**src/rtl/ahb_cmd_master.sv**
```systemverilog
// ahb_cmd_master
//   AHB-Lite single-transfer master. Takes valid/ready commands, issues NONSEQ/SINGLE
//   transfers with pipelined address and data phases, handles wait states and the
//   two-cycle ERROR response, and returns in-order responses through a small FIFO.
//
// Ports
//   HCLK, HRESET          clock, synchronous active-high reset
//   cmd_*                 command channel (valid/ready, write, addr, size, wdata)
//   rsp_*                 response channel (valid/ready, rdata, err, write echo)
//   HADDR..HWDATA         AHB-Lite master outputs, all driven from flops
//   HRDATA, HREADY, HRESP AHB-Lite slave returns
module ahb_cmd_master #(
   parameter int unsigned AWIDTH    = 10,
   parameter int unsigned RSP_DEPTH = 4,
   parameter logic [3:0]  HPROT_VAL = 4'b0011
) (
   input  logic              HCLK,
   input  logic              HRESET,
   input  logic              cmd_valid,
   output logic              cmd_ready,
   input  logic              cmd_write,
   input  logic [AWIDTH-1:0] cmd_addr,
   input  logic [1:0]        cmd_size,
   input  logic [31:0]       cmd_wdata,
   output logic              rsp_valid,
   input  logic              rsp_ready,
   output logic [31:0]       rsp_rdata,
   output logic              rsp_err,
   output logic              rsp_write,
   output logic [AWIDTH-1:0] HADDR,
   output logic [1:0]        HTRANS,
   output logic              HWRITE,
   output logic [2:0]        HSIZE,
   output logic [2:0]        HBURST,
   output logic              HMASTLOCK,
   output logic [3:0]        HPROT,
   output logic [31:0]       HWDATA,
   input  logic [31:0]       HRDATA,
   input  logic              HREADY,
   input  logic              HRESP
);

   localparam int unsigned PW = (RSP_DEPTH > 1) ? $clog2(RSP_DEPTH) : 1;
   localparam int unsigned CW = $clog2(RSP_DEPTH + 1);

   typedef enum logic [1:0] {TransIdle = 2'b00, TransNonseq = 2'b10} htrans_e;

   // Address slot
   logic              slot_valid_q, slot_write_q, slot_mis_q;
   logic [AWIDTH-1:0] slot_addr_q;
   logic [1:0]        slot_size_q;
   logic [31:0]       slot_wdata_q;
   htrans_e           htrans_q, htrans_d;
   // Set while the slot's transfer is withdrawn during the second ERROR cycle
   logic              cancel_q, cancel_d;

   // Data-phase register
   logic              dp_valid_q, dp_write_q, dp_mis_q;
   logic [31:0]       hwdata_q;

   // Response FIFO
   logic [31:0]       fifo_rdata_q [RSP_DEPTH];
   logic              fifo_err_q   [RSP_DEPTH];
   logic              fifo_write_q [RSP_DEPTH];
   logic [PW-1:0]     wr_ptr_q, rd_ptr_q;
   logic [CW-1:0]     cnt_q;

   logic        err1, slot_adv, slot_free, dp_done, push, pop, accept, cmd_mis;
   logic [31:0] outstanding;
   logic [31:0] push_rdata;
   logic        push_err;

   function automatic logic [PW-1:0] ptr_inc(input logic [PW-1:0] p);
      return (p == PW'(RSP_DEPTH - 1)) ? '0 : p + PW'(1);
   endfunction

   always_comb begin
      err1      = dp_valid_q & HRESP & ~HREADY;
      slot_adv  = slot_valid_q & HREADY & ~cancel_q;
      slot_free = ~slot_valid_q | slot_adv;
      dp_done   = dp_valid_q & HREADY;
      push      = dp_done;
      rsp_valid = (cnt_q != '0);
      pop       = rsp_valid & rsp_ready;
      // Everything in flight, crediting a response leaving this cycle
      outstanding = 32'(slot_valid_q) + 32'(dp_valid_q) + 32'(cnt_q) - 32'(pop);
      cmd_ready   = ~HRESET & slot_free & (outstanding < RSP_DEPTH);
      accept      = cmd_valid & cmd_ready;

      unique case (cmd_size)
         2'd0:    cmd_mis = 1'b0;
         2'd1:    cmd_mis = cmd_addr[0];
         2'd2:    cmd_mis = (cmd_addr[1:0] != 2'b00);
         default: cmd_mis = 1'b1;
      endcase

      push_rdata = (~dp_write_q & ~dp_mis_q & ~HRESP) ? HRDATA : 32'h0;
      push_err   = HRESP | dp_mis_q;
   end

   always_comb begin
      htrans_d = htrans_q;
      cancel_d = cancel_q;
      if (accept) begin
         htrans_d = cmd_mis ? TransIdle : TransNonseq;
         cancel_d = 1'b0;
      end else if (slot_adv) begin
         htrans_d = TransIdle;
      end else if (err1 && htrans_q == TransNonseq) begin
         // Withdraw the pending address during ERROR cycle 2, re-issue afterwards
         htrans_d = TransIdle;
         cancel_d = 1'b1;
      end else if (cancel_q && HREADY) begin
         htrans_d = TransNonseq;
         cancel_d = 1'b0;
      end
   end

   always_ff @(posedge HCLK) begin
      if (HRESET) begin
         slot_valid_q <= 1'b0;
         slot_write_q <= 1'b0;
         slot_mis_q   <= 1'b0;
         slot_addr_q  <= '0;
         slot_size_q  <= '0;
         slot_wdata_q <= '0;
         htrans_q     <= TransIdle;
         cancel_q     <= 1'b0;
         dp_valid_q   <= 1'b0;
         dp_write_q   <= 1'b0;
         dp_mis_q     <= 1'b0;
         hwdata_q     <= '0;
         wr_ptr_q     <= '0;
         rd_ptr_q     <= '0;
         cnt_q        <= '0;
         for (int i = 0; i < int'(RSP_DEPTH); i++) begin
            fifo_rdata_q[i] <= '0;
            fifo_err_q[i]   <= 1'b0;
            fifo_write_q[i] <= 1'b0;
         end
      end else begin
         htrans_q <= htrans_d;
         cancel_q <= cancel_d;

         if (accept) begin
            slot_valid_q <= 1'b1;
            slot_write_q <= cmd_write;
            slot_mis_q   <= cmd_mis;
            slot_addr_q  <= cmd_addr;
            slot_size_q  <= cmd_size;
            slot_wdata_q <= cmd_wdata;
         end else if (slot_adv) begin
            slot_valid_q <= 1'b0;
         end

         if (slot_adv) begin
            dp_valid_q <= 1'b1;
            dp_write_q <= slot_write_q;
            dp_mis_q   <= slot_mis_q;
            hwdata_q   <= slot_wdata_q;
         end else if (dp_done) begin
            dp_valid_q <= 1'b0;
         end

         if (push) begin
            fifo_rdata_q[wr_ptr_q] <= push_rdata;
            fifo_err_q[wr_ptr_q]   <= push_err;
            fifo_write_q[wr_ptr_q] <= dp_write_q;
            wr_ptr_q               <= ptr_inc(wr_ptr_q);
         end
         if (pop) begin
            rd_ptr_q <= ptr_inc(rd_ptr_q);
         end
         if (push && !pop) begin
            cnt_q <= cnt_q + CW'(1);
         end else if (!push && pop) begin
            cnt_q <= cnt_q - CW'(1);
         end
      end
   end

   always_comb begin
      rsp_rdata = rsp_valid ? fifo_rdata_q[rd_ptr_q] : 32'h0;
      rsp_err   = rsp_valid & fifo_err_q[rd_ptr_q];
      rsp_write = rsp_valid & fifo_write_q[rd_ptr_q];
   end

   assign HADDR     = slot_addr_q;
   assign HTRANS    = htrans_q;
   assign HWRITE    = slot_write_q;
   assign HSIZE     = {1'b0, slot_size_q};
   assign HBURST    = 3'b000;
   assign HMASTLOCK = 1'b0;
   assign HPROT     = HPROT_VAL;
   assign HWDATA    = hwdata_q;

endmodule
```
**config.mk**
```make
export PLATFORM = asap7
export DESIGN_NAME = ahb_cmd_master
export DESIGN_NICKNAME = d
export VERILOG_FILES = /design/src/rtl/ahb_cmd_master.sv
export SDC_FILE = /design/constraint.sdc
export NUM_CORES = 1
export LEC_CHECK = 0
export ABC_AREA = 1
export BUFFER_PORTS_ARGS = -buffer_cell BUFx2_ASAP7_75t_R
export CAP_MARGIN = 0
export CORE_MARGIN = 3
export CORE_UTILIZATION = 52
export CORNER = TC
export CTS_CLUSTER_SIZE = 30
export DETAILED_ROUTE_END_ITERATION = 10
export PLACE_DENSITY_LB_ADDON = 0.2
export REMOVE_ABC_BUFFERS = 1
export SYNTH_ARGS = -nofsm -noshare
export SYNTH_HDL_FRONTEND = slang
export SYNTH_SLANG_ARGS = --single-unit
export TNS_END_PERCENT = 30
```
**constraint.sdc**
```tcl
# times in ps, capacitances in fF
create_clock -name HCLK -period 290 [get_ports HCLK]
set_input_delay 14.5 -clock HCLK [delete_from_list [all_inputs] [get_ports HCLK]]
set_output_delay 14.5 -clock HCLK [all_outputs]
set_load 5 [all_outputs]
```
Yosys cells after proc, flatten, opt, wreduce, memory -nomap -nowiden
Memories as Yosys holds them, arrays and structs flattened. A register that Yosys moved wholly into a read port is not among the register bits.
Index checks and enable logic that the tools add are counted.
{"block": "word_totals", "out_inout_bits": 92, "register_bits": 92, "mem_count": 3, "ram_bits": 136, "input_bits": 83, "wordCells": 111}
{"memory": "fifo_rdata_q", "depth": 4, "word_bits": 32, "read_ports": 1, "rd_clocked_by_memory_dff": 1, "wr": 4, "line_no": "62", "text": "logic [31:0] fifo_rdata_q [RSP_DEPTH];"}
{"memory": "fifo_err_q", "depth": 4, "word_bits": 1, "read_ports": 1, "rd_clocked_by_memory_dff": 1, "wr": 4, "line_no": "63", "text": "logic fifo_err_q [RSP_DEPTH];"}
{"memory": "fifo_write_q", "depth": 4, "word_bits": 1, "read_ports": 1, "rd_clocked_by_memory_dff": 1, "wr": 4, "line_no": "64", "text": "logic fifo_write_q [RSP_DEPTH];"}
{"block": "op_classes", "n_reduce_logical": 19, "order_cmp": 1, "n_addsub": 7, "n_eq_ne": 5, "mux": 38, "bitwise_logic": 23}
{"operator": "32-bit 2-to-1 mux", "count": 3}
{"operator": "32-bit by 3-bit less-than comparator with 1-bit output (second input constant)", "count": 1}
{"operator": "2-bit 2-to-1 mux", "count": 16}
{"operator": "32-bit OR reduction", "count": 1}
{"operator": "1-bit 2-to-1 mux", "count": 16}
{"operator": "1-bit AND", "count": 13}
{"operator": "2-bit nonzero test", "count": 5}
{"operator": "2-bit == test (second input constant)", "count": 4}
{"operator": "1-bit NOT", "count": 8}
{"operator": "3-bit 2-to-1 mux", "count": 2}
{"operator": "4-bit by 1-bit subtractor with 5-bit output", "count": 1}
{"operator": "2-bit by 1-bit adder with 2-bit output (second input constant)", "count": 2}
{"operator": "2-bit by 3-bit adder with 4-bit output", "count": 1}
{"operator": "1-bit logical AND", "count": 4}
{"operator": "4-bit nonzero test", "count": 1}
{"operator": "3-bit by 1-bit adder with 3-bit output (second input constant)", "count": 1}
{"operator": "1-bit one-hot mux with 3 select lines", "count": 1}
{"operator": "3-bit nonzero test", "count": 1}
{"operator": "3-bit by 1-bit subtractor with 3-bit output (second input constant)", "count": 1}
{"operator": "1-bit by 1-bit adder with 2-bit output", "count": 1}
{"operator": "2-bit by 1-bit == test with 1-bit output (second input constant)", "count": 1}
{"operator": "1-bit logical NOT", "count": 2}
{"operator": "2-bit logical NOT", "count": 1}
{"operator": "1-bit OR", "count": 2}
{"operator": "other kinds (3)", "count": 4}

Longest topological paths before layout
Gate-level depths: netlist of the first run.
{"block": "depth", "word_depth": 7, "ltp_mapped": 11, "mapped_depth_nobuf": 8}

Worst setup path before layout of the first run
No wires, ideal clock.
{"block": "synth_timing", "kind": "register to register", "from": "register dp_valid_q", "to": "memory fifo_rdata_q[0][21]", "period_less_slack_ps": 291.2, "path_buffers": 3, "setup_ps": 7.8, "arrival_time_ps": 283.4, "t_required_ps": 282.2, "stages_incl_launch_ff": 10, "setup_slack_ps": -1.2, "path_cell_list": "DFFHQNx1 -> INVx1 -> AND3x1 -> BUFx3 -> INVx2 -> OR3x1 -> BUFx3 -> NAND2x2 -> BUFx6f -> OAI22x1"}
{"element": "start, declared", "line_no": "58", "text": "logic dp_valid_q, dp_write_q, dp_mis_q;"}
{"element": "start signal, assigned", "line_no": "129", "text": "dp_valid_q <= 1'b0;"}
{"element": "start signal, assigned", "line_no": "157", "text": "dp_valid_q <= 1'b1;"}
{"element": "start signal, assigned", "line_no": "162", "text": "dp_valid_q <= 1'b0;"}
{"element": "end, declared", "line_no": "62"}

Worst setup path after layout of the first run
{"block": "layout_timing", "from": "register cnt_q[1]", "to": "output port cmd_ready"}
{"block": "layout_via", "elab_chain_len": 5, "elab_cells_between_ends": 6, "classes_between": "2 x add/sub; 1 x order compare; 2 x bitwise; 1 x reduce/logical"}
{"element": "start, declared", "line_no": "66", "text": "logic [CW-1:0] cnt_q;"}
{"element": "start signal, assigned", "line_no": "175", "text": "cnt_q <= cnt_q + CW'(1);"}
{"element": "start signal, assigned", "line_no": "177", "text": "cnt_q <= cnt_q - CW'(1);"}
{"element": "parallel branches: the longest is 2 deep, another holds 2-bit by 3-bit adder with 4-bit output"}
{"element": "4-bit by 1-bit subtractor with 5-bit output *", "line_no": "86", "text": "outstanding = 32'(slot_valid_q) + 32'(dp_valid_q) + 32'(cnt_q) - 32'(pop);"}
{"element": "32-bit by 3-bit less-than comparator with 1-bit output *", "line_no": "87", "text": "cmd_ready = ~HRESET & slot_free & (outstanding < RSP_DEPTH);"}
{"element": "1-bit AND *", "line_no": "87"}
{"element": "end, declared", "line_no": "20", "text": "output logic cmd_ready,"}
Every way passes the cells marked *.

==> impl_metrics.ini, run 1 <==
[outcome]
run_status = finished with violations
violations = setup timing

[critical_path]
startpoint_type = register
r2r-end = slot_wdata_q[17]
critical_path_class = reg -> out
rr_startpoint = cnt_q[1]
r2r_setup_slack_ps = -21
crit_path_end_kind = output pin
rr_worst_depth = 10
cp.arrival_ps = 313
crit_required_ps = 276
cp_max_fo = 5

[clock_network]
cts_made_buffers = 28
cts-root-buf = BUFx4
cts_tree = built
cts.clk_slew.worst_paths_ps = 15
clock_latency_ps = 100
htree_num_levels = 1
clock_sinks = 229
cts_max_path_buffers = 3

[min_path]
hold_class = in -> reg
worstHoldStart = HRDATA[25]
min_path_cells = 6
whs_endpoint = fifo_rdata_q[3][25]

[synthesis]
yosysUniqueCellTypes = 27
synth.top_cell.area_share = 0.432
synth_cells = 1166
syn_area_per_cell_um2 = 0.133
ys_seq_elements = 229
synth_area_leaders = DFFHQNx1 43%, AO21x1 9.6%, AOI21x1 6.6%
yosysTopAreaCell = DFFHQNx1
yosysWarnings = 1
syn_area_um2 = 155
yosysSeqAreaShare = 0.432

[placement]
portBuffers = 164
post_dp_cell_area_um2 = 166
dp_hpwl_um = 2370
routabilityCongestion = 0.545

[layout]
final_layout_size_suffix_gt1_frac = 0.408
num-fill-cells = 1367
stdcell_area_um2 = 200
layout_common_cells = 452 x BUFx2, 228 x DFFHQNx1, 169 x AO21x1, 167 x INVx1, 88 x AOI21x1
insertedDiodeCount = 0
num-nets-final = 1705
final_util = 0.695
regArea_um2 = 66.8
multi_input_area_um2 = 71.3
area_growth_pct = 29.2
layout_commonest_cell = BUFx2

[route]
drt_iter0_markers = 244
drt_pass1_iterations = 4
vias_per_cell = 7.08
detail-route-antenna-nets = 0
routed_wl_um = 4120
drc = 0
wire_per_inst_um = 2.34
vias = 12500

[grt]
overflow = 0
grtUsageTotal = 0.0878
grt_max_degree = 54
grt_pass1_vias = 11500
grt_pass1_wl_um = 6190

[floorplan]
rows = 62
die_y_um = 23.2
pin_count = 175
core_um2 = 287
start_util = 0.538
dieWidth_um = 23.2
dieArea_um2 = 540

[timing]
skew_ps = 8.92
worst_pin_slew_ps = 170
hold_violations = 0
setup_ws_ps = -37.5
rsz0062_at_grt = yes
fmax_mhz = 3050
finalCriticalPeriod_ps = 327
slew_headroom = 0.468
period_share = 1.13
drv_slew = 0
setup_viol = 78

[power]
vdd_drop_max_v = 0.00723
power.leakage_nw = 191
power_density_mw_per_mm2 = 15100

[job]
maxCapViolations = 0
==> through the flow <==
step	TNS [ps]	power [W]	setup slack, ps	hold WS, ps	std cells
after detailed placement	0	0.00202	15.7	45.7	1390
after CTS	-1258	0.00299	-38.3	-24.2	1742
after global routing	-2652	0.00309	-54.7	0.141	1762
after floorplan	-52253	0.00175	-316	9.21	1062
after global placement	0	0.00202	18.1	45.1	1390
final	-1515	0.00301	-37.5	5.23	1762
==> layout make-up <==
type,count,share of cell area
sequential,229,0.334
tap,124,0.0181
clock buffer,46,0.0341
tie,10,0.00219
timing repair buffer,530,0.216
multi-input combinational,651,0.357
inverter,172,0.0384
==> repair_timing <==
item / CTS / global route
hold endpoints to repair: 192 / 12
endpoints found under the setup margin: 36 / 84
pin swaps: 3 / 6
resized for setup: 71 / 7
hold buffers: 291 / 19
cloned: 5 / 0
setup buffers: 10 / 1
==> synthesized netlist by cell type <==
library cell / count
NAND2x1: 5
XNOR2x2: 1
TIELOx1: 1
AO22x1: 1
BUFx4: 2
OR4x1: 1
AOI21x1: 88
INVx1: 170
BUFx6f: 10
DFFHQNx1: 229
AND2x2: 5
AO32x1: 34
OA21x2: 75
INVx2: 1
OAI21x1: 57
OR3x1: 6
NOR2x1: 50
BUFx2: 87
TIEHIx1: 1
INVx3: 1
BUFx3: 11
BUFx5: 2
OAI22x1: 68
AND3x1: 39
NAND2x2: 2
AO21x1: 170
NAND3x1: 49
==> per-layer routing <==
metal | GRT usage | part of all wire | routed length, µm
M4 | 0.0470 | 0.14 | 587
M7 | 0 | 0 | 0
M6 | 0 | 0 | 0
M3 | 0.178 | 0.49 | 2000
M5 | 0.0200 | 0.036 | 147
M2 | 0.182 | 0.34 | 1390
==> kinds of logic (layout without fill, tap and decap cells) <==
group / count (synthesis) / in the layout / synth area share
other: 2 / 10 / 0.000566
AO/OA/AOI/OAI: 493 / 493 / 0.346
AND/OR/NAND/NOR: 157 / 157 / 0.113
flip-flops: 229 / 229 / 0.432
buffers and inverters: 284 / 748 / 0.108
XOR/XNOR: 1 / 1 / 0.00104
==> where the power goes <==
part	switching (W)	internal, W
Sequential	0.0000225	0.00102
Combinational	0.000697	0.000513
Clock	0.000327	0.000436
==> worst max-delay path by stage <==
| stage | to | slack (ps) | cells after the start | start |
|---|---|---|---|---|
| floorplan | fifo_rdata_q[1][31] | -316 | 6 | dp_valid_q |
| finish | cmd_ready | -37 | 7 | cnt_q[1] |
| global placement | HTRANS[1] | 18 | 9 | cnt_q[2] |
| CTS | rsp_rdata[24] | -38 | 6 | cnt_q[1] |
| detailed placement | HTRANS[1] | 16 | 9 | cnt_q[2] |
| global route | rsp_rdata[24] | -55 | 6 | cnt_q[1] |
==> state kept, by name, summed over array words and instances, names as in the netlist, 3 cells and up, named ones only <==
name,cells
fifo_rdata_q,128
HWDATA,32
slot_wdata_q,32
HADDR,10
fifo_err_q,4
fifo_write_q,4
cnt_q,3
==> worst max-delay path, stage by stage (launching register included) <==
cell and delay [ps]:
DFFHQNx1 67, NAND2x1 29, OAI21x1 21, NAND2x1 18, AOI21x1 12, NOR2x1 18, BUFx10 25, BUFx4f 21
Note: power is estimated with default switching activity, not from simulation.
==> run 2, diff against run 1 <==
CELL_PAD_IN_SITES_DETAIL_PLACEMENT = 0   (was not set)
CELL_PAD_IN_SITES_GLOBAL_PLACEMENT = 1   (was not set)
CORE_UTILIZATION = 41   (was 52)
==> run 2 against run 1 <==
The run still ends with setup timing unresolved; fmax rose by 0.23%; via count fell by 0.79%; critical path depth rose by 1; global-route usage fell by 1.2 points; die area rose by 20%; first-iteration DRC count fell by 9.4%; sequential share of layout area fell by 0.69 points; largest cell class unchanged.
==> impl_metrics.ini, run 2 (same netlist as run 1, synthesis figures left out) <==
[outcome]
run_status = finished with violations
violations = setup timing

[placement]
portBuffers = 164
dp_hpwl_um = 2500
routabilityCongestion = 0.535
dpl.cell_count = 1413

[layout]
largest_reg_flops = 128
layout_commonest_cell = BUFx2
area_growth_pct = 31.9
num-nets-final = 1735
final_layout_size_suffix_gt1_frac = 0.422
final_util = 0.549
multi_input_area_um2 = 71.4
layout_common_cells = 467 x BUFx2, 228 x DFFHQNx1, 169 x AO21x1, 167 x INVx1, 88 x AOI21x1
regMostFlops = fifo_rdata_q
num-fill-cells = 1954
final_cells = 1815
regArea_um2 = 66.8
insertedDiodeCount = 0

[timing]
skew_ps = 7.72
worst_pin_slew_ps = 170
setup_viol = 36
setup_ws_ps = -36.7
holdWs_ps = 4.38
slew_headroom = 0.469
period_share = 1.13
rsz0062_at_grt = yes
fmax_mhz = 3060
drv_slew = 0
setup_tns_ps = -1123
finalCriticalPeriod_ps = 327
hold_violations = 0

[power]
swShare = 0.348
power_density_mw_per_mm2 = 15200
pwr-share-seq = 0.333
clockPowerShare = 0.249
switchingPower_w = 0.00108
p_comb_frac = 0.418
vdd_drop_max_v = 0.00540
internal_power_w = 0.00203
power.leakage_nw = 198

[floorplan]
dieArea_um2 = 646
die_y_um = 25.4
core_um2 = 372
rows = 71
start_util = 0.416
pin_count = 175
dieWidth_um = 25.4

[grt]
grt_max_degree = 54
grtUsageTotal = 0.0755
overflow = 0
grt_pass1_vias = 11500
grt_pass1_wl_um = 6330

[clock_network]
cts_max_path_buffers = 3
cts.clk_slew.worst_paths_ps = 15
clock_sinks = 229
cts_made_buffers = 30
cts-root-buf = BUFx4
cts_tree = built
clock_latency_ps = 100
htree_num_levels = 1

[route]
detail-route-antenna-nets = 0
drt_iter0_markers = 221
vias = 12400
wl_m4_um = 530
vias_per_cell = 6.82
routed_wl_um = 4240
drc = 0
wire_per_inst_um = 2.34
routed-wl-m3_um = 1970
drt_pass1_iterations = 4
m2Wirelength_um = 1590

[critical_path]
crit_required_ps = 276
crit_chain = BUFx3 > NAND2x2 > OAI21x1 > NOR2x1 > OAI21x1 > NOR2x2 > BUFx6f > BUFx12f
startpoint_type = register
slowest_stage = DFFHQNx1
cpMostUsedCell = OAI21x1
crit_family = buffers and inverters
cp.arrival_ps = 312
crit_path_end_kind = output pin
crit_buf_inv = 3
critical_path_class = reg -> out
cp_max_fo = 3
slowest_delay_ps = 59

[min_path]
hold_class = in -> reg

[job]
maxCapViolations = 0
## run 2: cell types whose count changed in the layout (fill, tap and decap cells not counted), sizes merged
cell,change
INV,+1
BUF,+34
## run 2: power groups by stage
stage / Sequential [W] / Clock [W] / Combinational (W)
after floorplan: 0.00110 / 0 / 0.000648
after global placement: 0.00107 / 0 / 0.000966
after detailed placement: 0.00107 / 0 / 0.000966
after CTS: 0.00103 / 0.000784 / 0.00125
after global routing: 0.00103 / 0.000819 / 0.00135
final: 0.00104 / 0.000773 / 0.00130
## run 2: layout make-up
type | count | area share
clock buffers | 53 | 0.0349
tie cells | 10 | 0.00214
repair buffers | 557 | 0.227
flip-flops and latches | 229 | 0.327
well taps | 142 | 0.0203
repair inverters | 1 | 0.000572
inverters | 172 | 0.0379
multi-input cells | 651 | 0.350
## run 2: per-layer routing
metal,track usage,part of all wire
M4,0.0393,0.13
M2,0.164,0.38
M7,0,0
M5,0.0163,0.033
M6,0,0.00071
M3,0.148,0.47
## run 2: stage by stage
stage / setup slack (ps) / total power, W / cell area [µm²]
floorplan: -316 / 0.00175 / 146
global placement: 16.7 / 0.00203 / 167
detailed placement: 13.6 / 0.00203 / 167
CTS: -49.0 / 0.00307 / 201
global route: -55.4 / 0.00321 / 204
finish: -36.7 / 0.00311 / 204
## run 2: worst register-to-register path, delay by kind of cell, from the launching register on
kind | cells | stage delay, ps
AND/OR/NAND/NOR | 4 | 78
buffers and inverters | 4 | 99
flip-flops | 1 | 59
AO/OA/AOI/OAI | 3 | 49
## run 2: timing repair
action | 4_1_cts | 5_1_grt
endpoints found under the setup margin | 36 | 107
pin swaps | 34 | 20
setup buffers | 13 | 3
gates resized for setup | 84 | 13
cloned | 9 | 3
endpoints found under the hold margin | 195 | 22
hold buffers | 298 | 23
## run 2: worst paths after layout
path | start | endpoint | slack [ps] | depth (start not counted)
max | cnt_q[1] | cmd_ready | -37 | 8
min | HRDATA[16] | fifo_rdata_q[3][16] | 4 | 6
max reg2reg | cnt_q[1] | slot_wdata_q[22] | -5 | 11
min reg2reg | fifo_rdata_q[0][13] | fifo_rdata_q[0][13] | 51 | 1
==> run 3, diff against run 2 <==
PLACE_DENSITY = 0.84   (was not set)
PLACE_DENSITY_LB_ADDON = not set   (was 0.2)
==> run 3 against run 2 <==
The flow still finishes with violations (setup timing); critical path depth decreased by 1; global-route usage down 0.14 points; final cell count down 1.7%; sequential power is essentially flat; combinational power down 7%; sequential cell count unchanged; clock power shrank 10%; die area stayed put; first-iteration DRC count shrank 24%; fmax down 2.0%; worst hold slack lost 0.14 ps; sequential share of layout area up 0.57 points.
==> impl_metrics.ini, run 3 (same netlist as run 1, synthesis figures left out) <==
[placement]
routabilityCongestion = 0.536
portBuffers = 164
post_dp_cell_area_um2 = 167
dp_hpwl_um = 2450

[route]
routed-wl-m3_um = 1950
routed_wl_um = 4230
vias_per_cell = 7.06
drc = 0
detail-route-antenna-nets = 0
m2Wirelength_um = 1490
vias = 12600
wire_per_inst_um = 2.37
drt_iter0_markers = 167
wl_m4_um = 636
drt_pass1_iterations = 4

[critical_path]
crit_chain = OA21x2 > NAND2x1 > INVx1 > OAI21x1 > NOR2x1 > BUFx10 > BUFx12f
crit_path_end_kind = output pin
cp.arrival_ps = 319
crit_required_ps = 276
crit_buf_inv = 3
startpoint_type = register
slowest_stage = DFFHQNx2
slowest_delay_ps = 79
crit_family = flip-flops
critical_path_class = reg -> out
cp_max_fo = 5

[job]
maxCapViolations = 0

[clock_network]
cts_made_buffers = 28
htree_num_levels = 1
clock_sinks = 229
cts.clk_slew.worst_paths_ps = 16
cts_tree = built
cts_max_path_buffers = 3
clock_latency_ps = 101
cts-root-buf = BUFx4

[timing]
rsz0062_at_grt = yes
skew_ps = 6.12
hold_violations = 0
fmax_mhz = 3000
setup_ws_ps = -43.2
setup_viol = 42
worst_pin_slew_ps = 178
finalCriticalPeriod_ps = 333
period_share = 1.15
slew_headroom = 0.444
drv_slew = 0

[layout]
stdcell_area_um2 = 201
num-nets-final = 1712
layout_commonest_cell = BUFx2
largest_reg_flops = 128
layout_common_cells = 458 x BUFx2, 227 x DFFHQNx1, 169 x AO21x1, 167 x INVx1, 88 x AOI21x1
insertedDiodeCount = 0
final_layout_size_suffix_gt1_frac = 0.411
regMostFlops = fifo_rdata_q
num-fill-cells = 1746
area_growth_pct = 29.7

[floorplan]
die_y_um = 25.4
start_util = 0.416
dieArea_um2 = 646
core_um2 = 372
dieWidth_um = 25.4
rows = 71
pin_count = 175

[power]
power.leakage_nw = 191
power_w = 0.00294
vdd_drop_max_v = 0.00550
power_density_mw_per_mm2 = 14700

[grt]
grtUsageTotal = 0.0741
grt_max_degree = 53
overflow = 0
grt_pass1_wl_um = 6230
grt_pass1_vias = 11500

[outcome]
violations = setup timing
run_status = finished with violations

[min_path]
hold_class = in -> reg
==> run 3: changes by cell type in the layout (fill, tap and decap cells not counted), sizes merged <==
cell,delta
CKINVDC,+1
BUF,-31
==> run 3: layer usage <==
metal / track usage / vias up / part of all wire
M7: 0 / - / 0
M6: 0 / 0 / 0
M5: 0.0155 / 2 / 0.036
M4: 0.0389 / 132 / 0.15
M3: 0.144 / 857 / 0.46
M2: 0.163 / 6748 / 0.35
M1: - / 4864 / -
==> run 3: final cells by class <==
cell class                      count  area (µm²)  area share
Multi-Input combinational cell    651        71.4       0.356
Sequential cell                   229        66.8       0.333
Timing Repair Buffer              537        43.9       0.219
Inverter                          172        7.64      0.0381
Clock buffer                       42        5.83      0.0291
Tap cell                          142        4.14      0.0206
Tie cell                           10       0.437     0.00218
Clock inverter                      2       0.423     0.00211
==> run 3: metrics by stage <==
step	hold slack [ps]	instances	setup slack (ps)	setup TNS [ps]	utilization
2_1_floorplan	9.21	1062	-316	-52253	-
3_3_place_gp	45.0	1405	14.7	0	0.448
3_5_place_dp	45.7	1405	12.2	0	0.448
4_1_cts	-28.1	1761	-46.1	-1300	0.534
5_1_grt	0.133	1785	-56.5	-1879	0.540
6_report	4.24	1785	-43.2	-1293	0.540
==> run 3: power by group <==
group	leakage (nW)	internal [W]	switching (W)	total, W
registers	50.5	0.00102	0.0000223	0.00104
clock network	7.74	0.000368	0.000328	0.000696
logic	133	0.000507	0.000699	0.00121
total	191	0.00189	0.00105	0.00294
==> run 3: worst paths after layout <==
check	slack [ps]	cells after the start	startpoint	endpoint
hold reg to reg	51	1	fifo_rdata_q[1][7]	fifo_rdata_q[1][7]
setup / recovery	-43	7	cnt_q[1]	cmd_ready
setup reg to reg	-3	9	cnt_q[1]	HADDR[9]
hold / removal	4	6	HRDATA[0]	fifo_rdata_q[2][0]
==> run 3: worst reg2reg max path, stage delays in order, from the launching register on <==
cell and delay [ps]:
DFFHQNx2 79, NAND2x2 24, OAI21x1 19, NAND2x1 17
AOI21x1 12, NOR2x1 18, BUFx3 25, BUFx12f 23
NAND3x1 38, AOI21x1 17
==> run 3: timing repair <==
| action | in CTS | in global routing |
|---|---|---|
| endpoints found under the hold margin | 190 | 16 |
| setup buffers | 10 | 1 |
| hold buffers | 295 | 23 |
| resized for setup | 73 | 6 |
| setup endpoints to repair | 36 | 76 |
| pin swaps | 32 | 12 |
| cloned | 7 | 0 |
